--- src/rtl/tlc_pkg.sv ---
// rtl/tlc_pkg.sv - scheduler states, signal-head encodings and head decode helper
package tlc_pkg;

  typedef enum logic [1:0] {INIT_RED, GREEN, YELLOW, ALL_RED} state_t;

  localparam logic [2:0] LIGHT_RED = 3'b100;
  localparam logic [2:0] LIGHT_YEL = 3'b010;
  localparam logic [2:0] LIGHT_GRN = 3'b001;

  // Only the approach named by phase may show anything other than red.
  function automatic logic [2:0] head_color(state_t st, logic [1:0] ph, logic [1:0] idx);
    if (ph != idx) return LIGHT_RED;
    if (st == GREEN) return LIGHT_GRN;
    if (st == YELLOW) return LIGHT_YEL;
    return LIGHT_RED;
  endfunction

endpackage

--- src/rtl/tlc_phase_scheduler_if.sv ---
// rtl/tlc_phase_scheduler_if.sv - timing, detector and signal-head bundle; TLC_EMERGENCY_PREEMPT_EN adds preempt inputs
interface tlc_phase_scheduler_if;
  logic       tick;
  logic [3:0] req;
  logic [2:0] light_m1;
  logic [2:0] light_m2;
  logic [2:0] light_m3;
  logic [2:0] light_m4;
  logic [1:0] phase;
  logic       busy_clear;
`ifdef TLC_EMERGENCY_PREEMPT_EN
  logic       emerg_valid;
  logic [1:0] emerg_dir;

  modport master (output tick, req, emerg_valid, emerg_dir,
                  input light_m1, light_m2, light_m3, light_m4, phase, busy_clear);
  modport slave (input tick, req, emerg_valid, emerg_dir,
                 output light_m1, light_m2, light_m3, light_m4, phase, busy_clear);
`else
  modport master (output tick, req,
                  input light_m1, light_m2, light_m3, light_m4, phase, busy_clear);
  modport slave (input tick, req,
                 output light_m1, light_m2, light_m3, light_m4, phase, busy_clear);
`endif
endinterface

--- src/rtl/tlc_rr_pick.sv ---
// rtl/tlc_rr_pick.sv - 4-way rotating-priority picker, first set bit of mask at or after start
module tlc_rr_pick (
  input  logic [3:0] mask,
  input  logic [1:0] start,
  output logic       valid,
  output logic [1:0] idx
);

  logic [1:0] cand;

  // Walk offsets from farthest to nearest so the nearest set bit wins.
  always_comb begin
    valid = 1'b0;
    idx   = start;
    cand  = start;
    for (int k = 3; k >= 0; k--) begin
      cand = start + 2'(k);
      if (mask[cand]) begin
        valid = 1'b1;
        idx   = cand;
      end
    end
  end

endmodule

--- src/rtl/tlc_phase_scheduler.sv ---
// rtl/tlc_phase_scheduler.sv - demand-actuated 4-approach phase scheduler; TLC_EMERGENCY_PREEMPT_EN enables preemption
module tlc_phase_scheduler #(
  parameter int TW        = 8,
  parameter int MIN_GREEN = 5,
  parameter int MAX_GREEN = 30,
  parameter int YELLOW_T  = 3,
  parameter int ALL_RED_T = 2
) (
  input logic clk,
  input logic reset,
  tlc_phase_scheduler_if.slave bus
);
  import tlc_pkg::*;

  state_t          state, state_nx;
  logic [1:0]      phase, phase_nx;
  logic [1:0]      next_ph, next_nx, next_eff;
  logic [3:0]      pending, pending_nx, other;
  logic [TW-1:0]   timer, timer_nx;
  logic            pick_valid;
  logic [1:0]      pick_idx;
  logic            preempt, hold, gap_out, max_out;
  logic [2:0]      light_q [4];
  logic            busy_q;

  assign other = pending & ~(4'b0001 << phase);

  tlc_rr_pick u_pick (
    .mask  (other),
    .start (phase + 2'd1),
    .valid (pick_valid),
    .idx   (pick_idx)
  );

  always_comb begin
`ifdef TLC_EMERGENCY_PREEMPT_EN
    preempt  = bus.emerg_valid && (bus.emerg_dir != phase);
    hold     = bus.emerg_valid && (bus.emerg_dir == phase);
    next_eff = bus.emerg_valid ? bus.emerg_dir : next_ph;
`else
    preempt  = 1'b0;
    hold     = 1'b0;
    next_eff = next_ph;
`endif
    gap_out  = pick_valid && (timer >= TW'(MIN_GREEN - 1)) && !pending[phase];
    max_out  = pick_valid && (timer >= TW'(MAX_GREEN - 1));
    state_nx = state;
    phase_nx = phase;
    next_nx  = next_ph;

    case (state)
      INIT_RED: begin
        if (bus.tick && timer == TW'(ALL_RED_T - 1)) begin
          state_nx = GREEN;
          phase_nx = 2'd0;
        end
      end
      GREEN: begin
        if (bus.tick && (preempt || (!hold && (gap_out || max_out)))) begin
          state_nx = YELLOW;
          next_nx  = preempt ? next_eff : pick_idx;
        end
      end
      YELLOW: begin
        next_nx = next_eff;
        if (bus.tick && timer == TW'(YELLOW_T - 1)) state_nx = ALL_RED;
      end
      ALL_RED: begin
        next_nx = next_eff;
        if (bus.tick && timer == TW'(ALL_RED_T - 1)) begin
          state_nx = GREEN;
          phase_nx = next_eff;
        end
      end
      default: state_nx = INIT_RED;
    endcase

    // Resting green may sit for an unbounded time, so the timer pins at all-ones.
    if (state_nx != state) timer_nx = '0;
    else if (bus.tick && timer != '1) timer_nx = timer + TW'(1);
    else timer_nx = timer;

    pending_nx = pending | bus.req;
    if (state_nx == GREEN && state != GREEN) pending_nx[phase_nx] = 1'b0;
  end

  always_ff @(posedge clk or negedge reset) begin
    if (!reset) begin
      state   <= INIT_RED;
      phase   <= 2'd0;
      next_ph <= 2'd0;
      pending <= 4'd0;
      timer   <= '0;
      busy_q  <= 1'b1;
      for (int i = 0; i < 4; i++) light_q[i] <= LIGHT_RED;
    end else begin
      state   <= state_nx;
      phase   <= phase_nx;
      next_ph <= next_nx;
      pending <= pending_nx;
      timer   <= timer_nx;
      busy_q  <= (state_nx != GREEN);
      for (int i = 0; i < 4; i++) light_q[i] <= head_color(state_nx, phase_nx, 2'(i));
    end
  end

  assign bus.light_m1   = light_q[0];
  assign bus.light_m2   = light_q[1];
  assign bus.light_m3   = light_q[2];
  assign bus.light_m4   = light_q[3];
  assign bus.phase      = phase;
  assign bus.busy_clear = busy_q;

endmodule

--- src/flat_wrapper.sv ---
// flat-port wrapper written by rule: the top's interface ports become plain ports
module tlc_phase_scheduler_flat import tlc_pkg::*;
#(
  parameter int TW        = 8,
  parameter int MIN_GREEN = 5,
  parameter int MAX_GREEN = 30,
  parameter int YELLOW_T  = 3,
  parameter int ALL_RED_T = 2
)
  (clk, reset, bus_tick, bus_req, bus_light_m1, bus_light_m2, bus_light_m3, bus_light_m4, bus_phase, bus_busy_clear);
  tlc_phase_scheduler_if bus_i ();
  input logic clk;
  input logic reset;
  input wire logic [$bits(bus_i.tick)-1:0] bus_tick;
  input wire logic [$bits(bus_i.req)-1:0] bus_req;
  output wire logic [$bits(bus_i.light_m1)-1:0] bus_light_m1;
  output wire logic [$bits(bus_i.light_m2)-1:0] bus_light_m2;
  output wire logic [$bits(bus_i.light_m3)-1:0] bus_light_m3;
  output wire logic [$bits(bus_i.light_m4)-1:0] bus_light_m4;
  output wire logic [$bits(bus_i.phase)-1:0] bus_phase;
  output wire logic [$bits(bus_i.busy_clear)-1:0] bus_busy_clear;
  assign bus_i.tick = bus_tick;
  assign bus_i.req = bus_req;
  assign bus_light_m1 = bus_i.light_m1;
  assign bus_light_m2 = bus_i.light_m2;
  assign bus_light_m3 = bus_i.light_m3;
  assign bus_light_m4 = bus_i.light_m4;
  assign bus_phase = bus_i.phase;
  assign bus_busy_clear = bus_i.busy_clear;
  tlc_phase_scheduler #(.TW(TW), .MIN_GREEN(MIN_GREEN), .MAX_GREEN(MAX_GREEN), .YELLOW_T(YELLOW_T), .ALL_RED_T(ALL_RED_T)) u_core (.clk(clk), .reset(reset), .bus(bus_i));
endmodule
--- config.mk ---
export PLATFORM = asap7
export DESIGN_NAME = tlc_phase_scheduler_flat
export DESIGN_NICKNAME = d
export VERILOG_FILES = /design/src/rtl/tlc_pkg.sv /design/src/rtl/tlc_phase_scheduler_if.sv /design/src/rtl/tlc_rr_pick.sv /design/src/rtl/tlc_phase_scheduler.sv /design/src/flat_wrapper.sv
export SDC_FILE = /design/constraint.sdc
export NUM_CORES = 1
export LEC_CHECK = 0
export ABC_AREA = 1
export ABC_CLOCK_PERIOD_IN_PS = 332
export BUFFER_PORTS_ARGS = -buffer_cell BUFx4_ASAP7_75t_R
export CAP_MARGIN = 10
export CELL_PAD_IN_SITES_DETAIL_PLACEMENT = 1
export CELL_PAD_IN_SITES_GLOBAL_PLACEMENT = 2
export CORE_ASPECT_RATIO = 1.75
export CORE_UTILIZATION = 30
export CORNER = BC
export DETAILED_ROUTE_END_ITERATION = 12
export GPL_TIMING_DRIVEN = 0
export PLACE_DENSITY = 0.74
export SYNTH_ARGS = -nofsm -noshare
export SYNTH_HDL_FRONTEND = slang
export SYNTH_SLANG_ARGS = --single-unit
--- constraint.sdc ---
# times in ps, capacitances in fF
create_clock -name clk -period 332 [get_ports clk]
set_input_delay 16.6 -clock clk [delete_from_list [all_inputs] [get_ports clk]]
set_output_delay 16.6 -clock clk [all_outputs]
set_load 1 [all_outputs]
==> reports/metrics.yaml, run 1 <==
outcome:
  outcome: "complete, no violations"
timing:
  fin_skew_ps: 2.528
  slew_viol_final: 0
  worst-slew-pin-transition_ps: 91.99
  period_needed_ps: 240.5
  period_share: 0.7243
  relSlewSlack: 0.7125
  rsz0062_at_grt: "false"
  max_freq_mhz: 4158
  setup_viol: 0
  tns_ps: 0
  hold_viol: 0
critical_path:
  regToRegSetupSlack_ps: 92
  r2r_start: "u_core.timer[2]$_DFFE_PN0P_"
  critPathKind: "flop to flop"
  required_ps: 360
  rr_endpoint: "u_core.bus.light_m1[0]$_DFF_PN0_"
  crit_arrival_ps: 268
  start_kind: "flop"
  endpoint_kind: "flop"
  rr_worst_depth: 9
  path_max_fanout: 7
global_route:
  grt_first_pass_wirelength_microns: 826
  grt-ovfl-total: 0
  grt_pass1_vias: 1797
  globalRouteTotalUtil: 0.05177
  grt_max_degree: 27
min_path:
  hp-class: "input port to flop"
  hold_end: "u_core.pending[0]$_DFF_PN0_"
  hp-start: "bus_req[0]"
  hold_depth: 4
routing:
  drcViolationCount: 0
  via_per_inst: 4.670
  dr_total_vias: 1639
  wire_per_inst_microns: 1.365
  ant_nets: 0
  drt-total-wl_microns: 479
  drt_pass1_iterations: 2
  drt_iter0_markers: 5
layout:
  nFillCells: 559
  nets: 267
  drive_gt1_frac: 0.2567
  areaGrowthSynthToFinish_pct: 29.12
  insertedDiodeCount: 0
logic_synthesis:
  synth_seq_cells: 31
  syn_area_sq_um: 26.54
  netlist_top_cells_count: "INVx1, NOR2x1, DFFASRHQNx1"
  async_reset_ff_frac: 1.000
  netlist_top_cells_area: "DFFASRHQNx1, NOR2x1, NAND2x1, OAI21x1, INVx1"
  yosys.area.top_type_share: 0.4429
  synth_largest_area_cell: "DFFASRHQNx1"
  ys_seq_area_frac: 0.4429
  yosysWarnings: 1
  synth_ff_type: "DFFASRHQNx1"
  ys_types: 22
  syn_avg_cell_area_sq_um: 0.1375
  yosysMostFrequentCell: "INVx1"
  syn_inst: 193
placed_design:
  place_hpwl_microns: 388.9
  port_buffers: 21
  gp_congestion: 0.4938
clocking:
  clock-sinks: 31
  clk_pin_slew_worst_paths_ps: 15
  cts_tree: "done"
  htree_num_levels: 2
  cts-root-buf: "BUFx4"
  clockBufferDepth: 2
  cts_resized: 0
  insertion_delay_ps: 41
  cts_buffers: 5
floorplanning:
  core-area_sq_um: 85.95
  die_area_sq_um: 131.5
  initial_core_util: 0.3087
  fp.dieW_microns: 9.109
  die_h_microns: 14.44
  row_count: 45
  io_pins: 22
power:
  ir_worst_vdd_v: 0.002968
  power.density_nw_per_um2: 18040
  power.static_leakage_uw: 0.01722
  power_uw: 618.2
run:
  drv_cap: 0
[logic make-up (layout without fill, tap and decap cells)]
kind of cell,after synthesis,count (layout),share of synthesized area
other,1,31,0.001648
buffers and inverters,45,83,0.08242
xor gates and xnor gates,6,6,0.03626
DFF,31,31,0.4429
AOI/OAI and AO/OA,32,32,0.1429
and+or+nand+nor,78,78,0.2940
[critical path, cell delays in order (launching register included)]
cell and delay [ps]:
DFFASRHQNx1 60, NAND3x1 26, NOR3x1 21, NAND2x2 24, NOR2x2 18, INVx1 12
OAI21x1 18, NOR2x1 25, INVx2 11, NOR2x1 9
[where the power goes]
part           internal (uW)  leakage (uW)  switching [uW]  total [uW]
sequential               154       0.00345            29.6         184
clock                   71.1      0.000810            49.9         121
combinational            129        0.0130             184         313
[cells in the final DEF (no fill, tap or decap), types with 5 or more instances in the layout]
| cell | synthesis | routed |
|---|---|---|
| DFFASRHQNx1 | 31 | 31 |
| INVx1 | 37 | 37 |
| AND2x2 | 5 | 5 |
| OAI21x1 | 14 | 14 |
| AOI21x1 | 12 | 12 |
| NAND2x1 | 23 | 23 |
| BUFx2 | 0 | 9 |
| NAND2x2 | 6 | 6 |
| NOR2x1 | 33 | 33 |
| TIEHIx1 | 1 | 31 |
| BUFx4 | 0 | 26 |
| XOR2x2 | 5 | 5 |
| INVx2 | 6 | 6 |
[sequential cells by signal, indices dropped and copies added (netlist names)]
register and cells:
u_core.next_eff 2, u_core.timer 8, u_core.bus.light_m3 3, u_core.bus.busy_clear 1, u_core.state 2, u_core.bus.phase 2
u_core.pending 4, u_core.bus.light_m2 3, u_core.bus.light_m1 3, u_core.bus.light_m4 3
[worst max-delay path by stage]
stage                                      startpoint                               end  slack [ps]  depth (start not counted)
after floorplan           u_core.timer[2]$_DFFE_PN0P_  u_core.bus.light_m1[0]$_DFF_PN0_         113                          9
after global placement    u_core.timer[2]$_DFFE_PN0P_  u_core.bus.light_m3[0]$_DFF_PN0_          91                          9
after detailed placement  u_core.timer[2]$_DFFE_PN0P_  u_core.bus.light_m3[0]$_DFF_PN0_          91                          9
after CTS                 u_core.timer[2]$_DFFE_PN0P_  u_core.bus.light_m3[0]$_DFF_PN0_          88                          9
after global routing      u_core.timer[2]$_DFFE_PN0P_  u_core.bus.light_m3[0]$_DFF_PN0_          80                          9
final                     u_core.timer[2]$_DFFE_PN0P_  u_core.bus.light_m1[0]$_DFF_PN0_          92                          9
[area by class of cell]
cell class,instances,area [sq um],area share
inverter,44,2.041,0.05957
multi-input combinational,116,12.55,0.3664
tie,31,1.356,0.03957
clock inverter,1,0.07290,0.002128
buffer,1,0.1458,0.004255
clock buffer,7,0.9185,0.02681
sequential,31,11.75,0.3430
timing repair buffer,30,2.799,0.08170
tap,90,2.624,0.07660
[through the flow]
step	cells	hold WS (ps)	setup slack [ps]	utilization	area [sq um]
after global routing	351	2.934	80.19	0.3986	34.26
after CTS	351	3.527	88.33	0.3986	34.26
after global placement	334	28.29	91.18	0.3795	32.62
final	351	4.206	91.53	0.3986	34.26
after floorplan	223	-9.192	113.4	-	27.85
after detailed placement	334	28.73	90.77	0.3795	32.62
[layer usage]
layer	vias up	wire length, microns	part of all wire	GRT usage
M7	-	0	0	0
M1	679	-	-	-
M6	0	0	0	0
M4	15	25	0.052	0.01851
M3	37	295	0.62	0.1238
M5	0	19	0.040	0.02291
M2	908	139	0.29	0.08219
[what timing repair did]
item	CTS	global route
setup buffers	0	0
hold buffers	9	0
hold endpoints to repair	36	0
Note: power is estimated with default switching activity, not from simulation.
==> run 2, diff against run 1 <==
--- a/config.mk
+++ b/config.mk
@@ -6,7 +6,7 @@
 export NUM_CORES = 1
 export LEC_CHECK = 0
 export ABC_AREA = 1
-export ABC_CLOCK_PERIOD_IN_PS = 332
+export ABC_CLOCK_PERIOD_IN_PS = 219
 export BUFFER_PORTS_ARGS = -buffer_cell BUFx4_ASAP7_75t_R
 export CAP_MARGIN = 10
 export CELL_PAD_IN_SITES_DETAIL_PLACEMENT = 1
@@ -16,7 +16,7 @@
 export CORNER = BC
 export DETAILED_ROUTE_END_ITERATION = 12
 export GPL_TIMING_DRIVEN = 0
-export PLACE_DENSITY = 0.74
+export PLACE_DENSITY = 0.76
 export SYNTH_ARGS = -nofsm -noshare
 export SYNTH_HDL_FRONTEND = slang
 export SYNTH_SLANG_ARGS = --single-unit
==> constraint.sdc (replaced) <==
# times in ps, capacitances in fF
create_clock -name clk -period 219 [get_ports clk]
set_input_delay 10.95 -clock clk [delete_from_list [all_inputs] [get_ports clk]]
set_output_delay 10.95 -clock clk [all_outputs]
set_load 1 [all_outputs]
==> reports/metrics.yaml, run 2 (synthesis results as in run 1) <==
global_route:
  m4_usage: 0.01721  # -0.001299
  top_usage_layer: "M3"
  use_m3: 0.1270  # +0.003245
  grt_first_pass_wirelength_microns: 841  # +1.8%
  m2_usage: 0.08291  # +0.0007231
  grt_max_degree: 27  # unchanged
  globalRouteTotalUtil: 0.05214  # +0.0003658
  grt-ovfl-total: 0  # unchanged
  grt_pass1_vias: 1840  # +2.4%
power:
  power.static_leakage_uw: 0.02018  # +17%
  swShare: 0.4073  # -0.01911
  pwr-share-seq: 0.263  # -0.034
  power.net_switching_uw: 419.0  # +59%
  power.density_nw_per_um2: 27850  # +54%
  p_comb_frac: 0.561  # +0.054
  pwr-share-clk: 0.176  # -0.020
  p_int_uw: 609.7  # +72%
  ir_worst_vdd_v: 0.005325  # +79%
floorplanning:
  io_pins: 22  # unchanged
  core-area_sq_um: 85.95  # unchanged
  die_h_microns: 14.44  # unchanged
  initial_core_util: 0.3087  # unchanged
  die_area_sq_um: 131.5  # unchanged
  fp.dieW_microns: 9.109  # unchanged
  row_count: 45  # unchanged
critical_path:
  rr_endpoint: "u_core.bus.light_m3[0]$_DFF_PN0_"
  r2r_start: "u_core.timer[2]$_DFFE_PN0P_"
  start_kind: "flop"
  endpoint_kind: "flop"
  crit_arrival_ps: 238  # -30 ps
  required_ps: 246  # -114 ps
  regToRegSetupSlack_ps: 7  # -84 ps
  path_max_fanout: 4  # -3
  critPathKind: "flop to flop"
  setup.worst_path.start: "u_core.timer[2]$_DFFE_PN0P_"
  rr_worst_depth: 10  # +1
timing:
  slew_viol_final: 0  # unchanged
  fin_skew_ps: 2.185  # -0.3436 ps
  relSlewSlack: 0.7174  # +0.004902
  max_freq_mhz: 4725  # +14%
  rsz0062_at_grt: "true"
  holdWs_ps: 2.171  # -2.035 ps
  setup_viol: 0  # unchanged
  period_needed_ps: 211.7  # -28.82 ps
  hold_viol: 0  # unchanged
  worst-slew-pin-transition_ps: 90.42  # -1.568 ps
  period_share: 0.9665  # +0.2421
  setup_slack_ps: 7.346  # -84.18 ps
layout:
  reg_top3: "u_core.timer (8), u_core.pending (4)"
  largest_reg_flops: 8  # unchanged
  areaGrowthSynthToFinish_pct: 39.17
  final_common_cell: "INVx1"
  regMostFlops: "u_core.timer"
  fin_cells: 378  # +7.7%
  nets: 294  # +10%
  insertedDiodeCount: 0  # unchanged
  layout_common_cells: "INVx1, DFFASRHQNx1, TIEHIx1"
  drive_gt1_frac: 0.3403  # +0.08357
placed_design:
  place_hpwl_microns: 381  # -2.0%
  gp_congestion: 0.5018  # +1.6%
  port_buffers: 21  # unchanged
  pre_cts_slack_ps: -21.57  # -112.3 ps
  dpl.cell_count: 334  # unchanged
clocking:
  clock-sinks: 31  # unchanged
  clk_pin_slew_worst_paths_ps: 15  # about the same
  cts_tree: "done"
  cts-root-buf: "BUFx4"
  cts_buffers: 5  # unchanged
  clockBufferDepth: 2  # unchanged
  htree_num_levels: 2  # unchanged
  insertion_delay_ps: 41  # about the same
routing:
  drt-total-wl_microns: 498  # +4.0%
  ant_nets: 0  # unchanged
  via_per_inst: 4.664  # -0.12%
  wire_per_inst_microns: 1.317  # -3.5%
  dr_total_vias: 1763  # +7.6%
  drt_iter0_markers: 30  # +25
  drt_pass1_iterations: 3  # +1
  drcViolationCount: 0  # unchanged
min_path:
  hold_end: "u_core.timer[7]$_DFFE_PN0P_"
  hp-start: "bus_tick"
  hold_depth: 4  # unchanged
  hp-class: "input port to flop"
outcome:
  outcome: "complete, no violations"
run:
  drv_cap: 0  # unchanged
run 2: cell count changes in the layout (fill, tap and decap cells not counted), sizes merged:
cell	previous run	this run
BUF	38	65
run 2: layer usage:
metal | wire, microns | up-vias
M5 | 19 | 0
M1 | - | 733
M7 | 0 | -
M6 | 0 | 0
M4 | 24 | 16
M3 | 304 | 44
M2 | 150 | 970
run 2: worst max-delay path: stages, from the launching register on:
cell	delay, ps
DFFASRHQNx1	51
NAND3x1	18
NOR3x1	20
NAND2x2	20
BUFx3	17
OAI21x1	9
NAND2x2	16
INVx3	12
NOR2x2	13
INVx2	9
NOR2x1	8
run 2: worst max path at each step:
stage                                       endpoint  slack [ps]  depth (start not counted)
detailed placement  u_core.bus.light_m3[0]$_DFF_PN0_         -22                          9
floorplan           u_core.bus.light_m1[0]$_DFF_PN0_         0.4                          9
global placement    u_core.bus.light_m3[0]$_DFF_PN0_         -21                          9
CTS                 u_core.bus.light_m4[0]$_DFF_PN0_          -2                         10
global route             u_core.timer[3]$_DFFE_PN0P_        -0.6                         10
finish              u_core.bus.light_m3[0]$_DFF_PN0_           7                         10
run 2: through the flow:
step	total power, uW	util	setup TNS [ps]	cell area [sq um]
floorplan	672.4	-	0	27.85
global placement	756.1	0.3795	-316.5	32.62
detailed placement	758.8	0.3795	-327.5	32.62
CTS	991.0	0.4146	-4.386	35.63
global route	1072	0.4297	-0.6231	36.93
finish	1029	0.4297	0	36.93
run 2: power groups by stage:
stage / Sequential (uW) / Clock [uW] / Combinational, uW
floorplan: 279 / 0 / 394
global placement: 283 / 0 / 473
detailed placement: 283 / 0 / 476
CTS: 272 / 186 / 534
global route: 274 / 193 / 605
finish: 271 / 181 / 577
run 2: repair_timing:
item	4_1_cts	5_1_grt
resized for setup	0	6
pin swaps	6	9
endpoints found under the setup margin	23	23
hold endpoints to repair	36	0
setup buffers	11	12
hold buffers	13	0
run 2: cell type report:
class | instances | area (sq um)
plain buffers | 1 | 0.1458
flip-flops and latches | 31 | 11.75
well taps | 90 | 2.624
clock buffers | 7 | 0.9185
tie cells | 31 | 1.356
fillers | 560 | 49.02
clock inverters | 1 | 0.07290
inverters | 44 | 2.056
repair buffers | 57 | 5.278
multi-input cells | 116 | 12.73
==> run 3, diff against run 2 <==
--- a/config.mk
+++ b/config.mk
@@ -17,6 +17,7 @@
 export DETAILED_ROUTE_END_ITERATION = 12
 export GPL_TIMING_DRIVEN = 0
 export PLACE_DENSITY = 0.76
+export SETUP_SLACK_MARGIN = 15.0
 export SYNTH_ARGS = -nofsm -noshare
 export SYNTH_HDL_FRONTEND = slang
 export SYNTH_SLANG_ARGS = --single-unit
==> reports/metrics.yaml, run 3 (synthesis results as in run 1) <==
min_path:
  hold_depth: 4  # unchanged
  hp-start: "bus_tick"
  hp-class: "input port to flop"
  hold_end: "u_core.timer[7]$_DFFE_PN0P_"
critical_path:
  r2r_start: "u_core.bus.phase[0]$_DFF_PN0_"
  path_max_fanout: 8  # +4
  required_ps: 247  # about the same
  setup.worst_path.start: "u_core.bus.phase[0]$_DFF_PN0_"
  endpoint_kind: "flop"
  rr_worst_depth: 10  # unchanged
  regToRegSetupSlack_ps: 8  # about the same
  rr_endpoint: "u_core.timer[2]$_DFFE_PN0P_"
  critPathKind: "flop to flop"
  crit_arrival_ps: 238  # about the same
  start_kind: "flop"
power:
  power.density_nw_per_um2: 28520  # +2.4%
  p_comb_frac: 0.593  # +0.032
  p_int_uw: 663.6  # +8.8%
  pwr-share-clk: 0.165  # -0.011
  swShare: 0.4036  # -0.003687
  power.static_leakage_uw: 0.02319  # +15%
  power.net_switching_uw: 449.0  # +7.2%
  ir_worst_vdd_v: 0.004856  # -8.8%
  pwr-share-seq: 0.242  # -0.021
  power_uw: 1113  # +8.2%
floorplanning:
  io_pins: 22  # unchanged
  die_h_microns: 14.44  # unchanged
  initial_core_util: 0.3087  # unchanged
  fp.dieW_microns: 9.109  # unchanged
  die_area_sq_um: 131.5  # unchanged
  core-area_sq_um: 85.95  # unchanged
  row_count: 45  # unchanged
layout:
  multi_input_area_sq_um: 13.19  # +3.7%
  insertedDiodeCount: 0  # unchanged
  fin_area_sq_um: 39.02  # +5.6%
  layout_common_cells: "INVx1, BUFx3, DFFASRHQNx1, TIEHIx1, NOR2x1"
  reg_top3: "u_core.timer (8), u_core.pending (4)"
  drive_gt1_frac: 0.4079  # +0.06762
  area.sequential_sq_um: 11.75  # unchanged
  areaGrowthSynthToFinish_pct: 47.03
  regMostFlops: "u_core.timer"
  nFillCells: 591  # +5.5%
  final_util: 0.4539  # +0.02426
  largest_reg_flops: 8  # unchanged
  nets: 310  # +5.4%
routing:
  m4_length_microns: 20  # -17%
  wl_m3_microns: 336  # +11%
  dr_total_vias: 1835  # +4.1%
  wire_per_inst_microns: 1.355  # +2.9%
  drt-total-wl_microns: 534  # +7.2%
  drt_iter0_markers: 30  # unchanged
  via_per_inst: 4.657  # -0.14%
  ant_nets: 0  # unchanged
  drt_pass1_iterations: 2  # -1
  wl_m2_microns: 157  # +4.7%
  drcViolationCount: 0  # unchanged
placed_design:
  placed_area_sq_um: 32.78  # +0.49%
  port_buffers: 21  # unchanged
  place_hpwl_microns: 388.1  # +1.9%
  gp_congestion: 0.4911  # -2.1%
timing:
  holdWs_ps: 1.847  # -0.3242 ps
  slew_viol_final: 0  # unchanged
  rsz0062_at_grt: "true"
  period_share: 0.9613  # -0.005116
  hold_viol: 0  # unchanged
  fin_skew_ps: 2.349  # +0.1647 ps
  period_needed_ps: 210.5  # -1.120 ps
  worst-slew-pin-transition_ps: 87.93  # -2.489 ps
  max_freq_mhz: 4750  # +0.53%
  setup_viol: 0  # unchanged
  relSlewSlack: 0.7252  # +0.007777
  tns_ps: 0  # unchanged
clocking:
  cts-root-buf: "BUFx4"
  clock-sinks: 31  # unchanged
  clk_pin_slew_worst_paths_ps: 15  # about the same
  clockBufferDepth: 2  # unchanged
  insertion_delay_ps: 41  # about the same
  cts_buffers: 5  # unchanged
  htree_num_levels: 2  # unchanged
  cts_tree: "done"
global_route:
  grt-ovfl-total: 0  # unchanged
  grt_first_pass_wirelength_microns: 872  # +3.7%
  grt_pass1_vias: 1844  # +0.22%
  grt_max_degree: 27  # unchanged
  globalRouteTotalUtil: 0.05467  # +0.002529
run:
  drv_cap: 0  # unchanged
outcome:
  outcome: "complete, no violations"
## run 3: changes by cell type in the layout (fill, tap and decap cells not counted), moves of 3 or more
cell,delta
NAND2x2,+6
INVx1,-3
INVx2,+3
NAND2x1,-6
BUFx6f,+3
BUFx3,+13
## run 3: cell type report
type | count | share of cell area
buffer | 1 | 0.003737
clock buffer | 7 | 0.02354
clock inverter | 1 | 0.001868
inverter | 44 | 0.05381
multi-input combinational | 116 | 0.3382
sequential | 31 | 0.3012
tap | 90 | 0.06726
tie | 31 | 0.03475
timing repair buffer | 73 | 0.1756
## run 3: timing repair
action / CTS / global route
gates cloned: 1 / 0
resized for setup: 7 / 7
pin swaps: 19 / 18
endpoints found under the hold margin: 36 / 0
endpoints found under the setup margin: 24 / 26
setup buffers: 29 / 9
hold buffers: 13 / 0
## run 3: stage by stage
stage	instances	setup WS [ps]
3_3_place_gp	334	-17.69
5_1_grt	394	-1.461
2_1_floorplan	223	2.388
6_report	394	8.466
4_1_cts	385	3.145
3_5_place_dp	334	-17.98
## run 3: worst max-delay path by stage
stage	depth (start not counted)	slack, ps	to
6_report	10	8	u_core.timer[2]$_DFFE_PN0P_
2_1_floorplan	9	2	u_core.bus.light_m1[0]$_DFF_PN0_
4_1_cts	7	3	u_core.timer[2]$_DFFE_PN0P_
3_3_place_gp	9	-18	u_core.bus.light_m1[0]$_DFF_PN0_
3_5_place_dp	9	-18	u_core.bus.light_m1[0]$_DFF_PN0_
5_1_grt	10	-1	u_core.timer[2]$_DFFE_PN0P_
## run 3: layer usage
metal / vias up / track usage / share of wire
M1: 765 / - / -
M2: 1008 / 0.09001 / 0.29
M3: 45 / 0.1338 / 0.63
M4: 17 / 0.01429 / 0.037
M5: 0 / 0.02166 / 0.034
M6: 0 / 0 / 0
M7: - / 0 / 0
## run 3: worst max-delay path, stage by stage (launching register included)
cell,delay [ps]
DFFASRHQNx1,53
BUFx3,24
BUFx3,15
OAI21x1,10
OAI21x1,9
OAI21x1,15
AOI21x1,18
NAND2x2,14
OAI21x1,9
BUFx6f,17
NOR2x1,8
## run 3: power groups by stage
| stage | clock network [uW] | registers, uW | logic, uW |
|---|---|---|---|
| final | 183 | 269 | 660 |
| after global placement | 0 | 283 | 476 |
| after detailed placement | 0 | 284 | 478 |
| after CTS | 188 | 272 | 614 |
| after floorplan | 0 | 279 | 397 |
| after global routing | 193 | 272 | 694 |
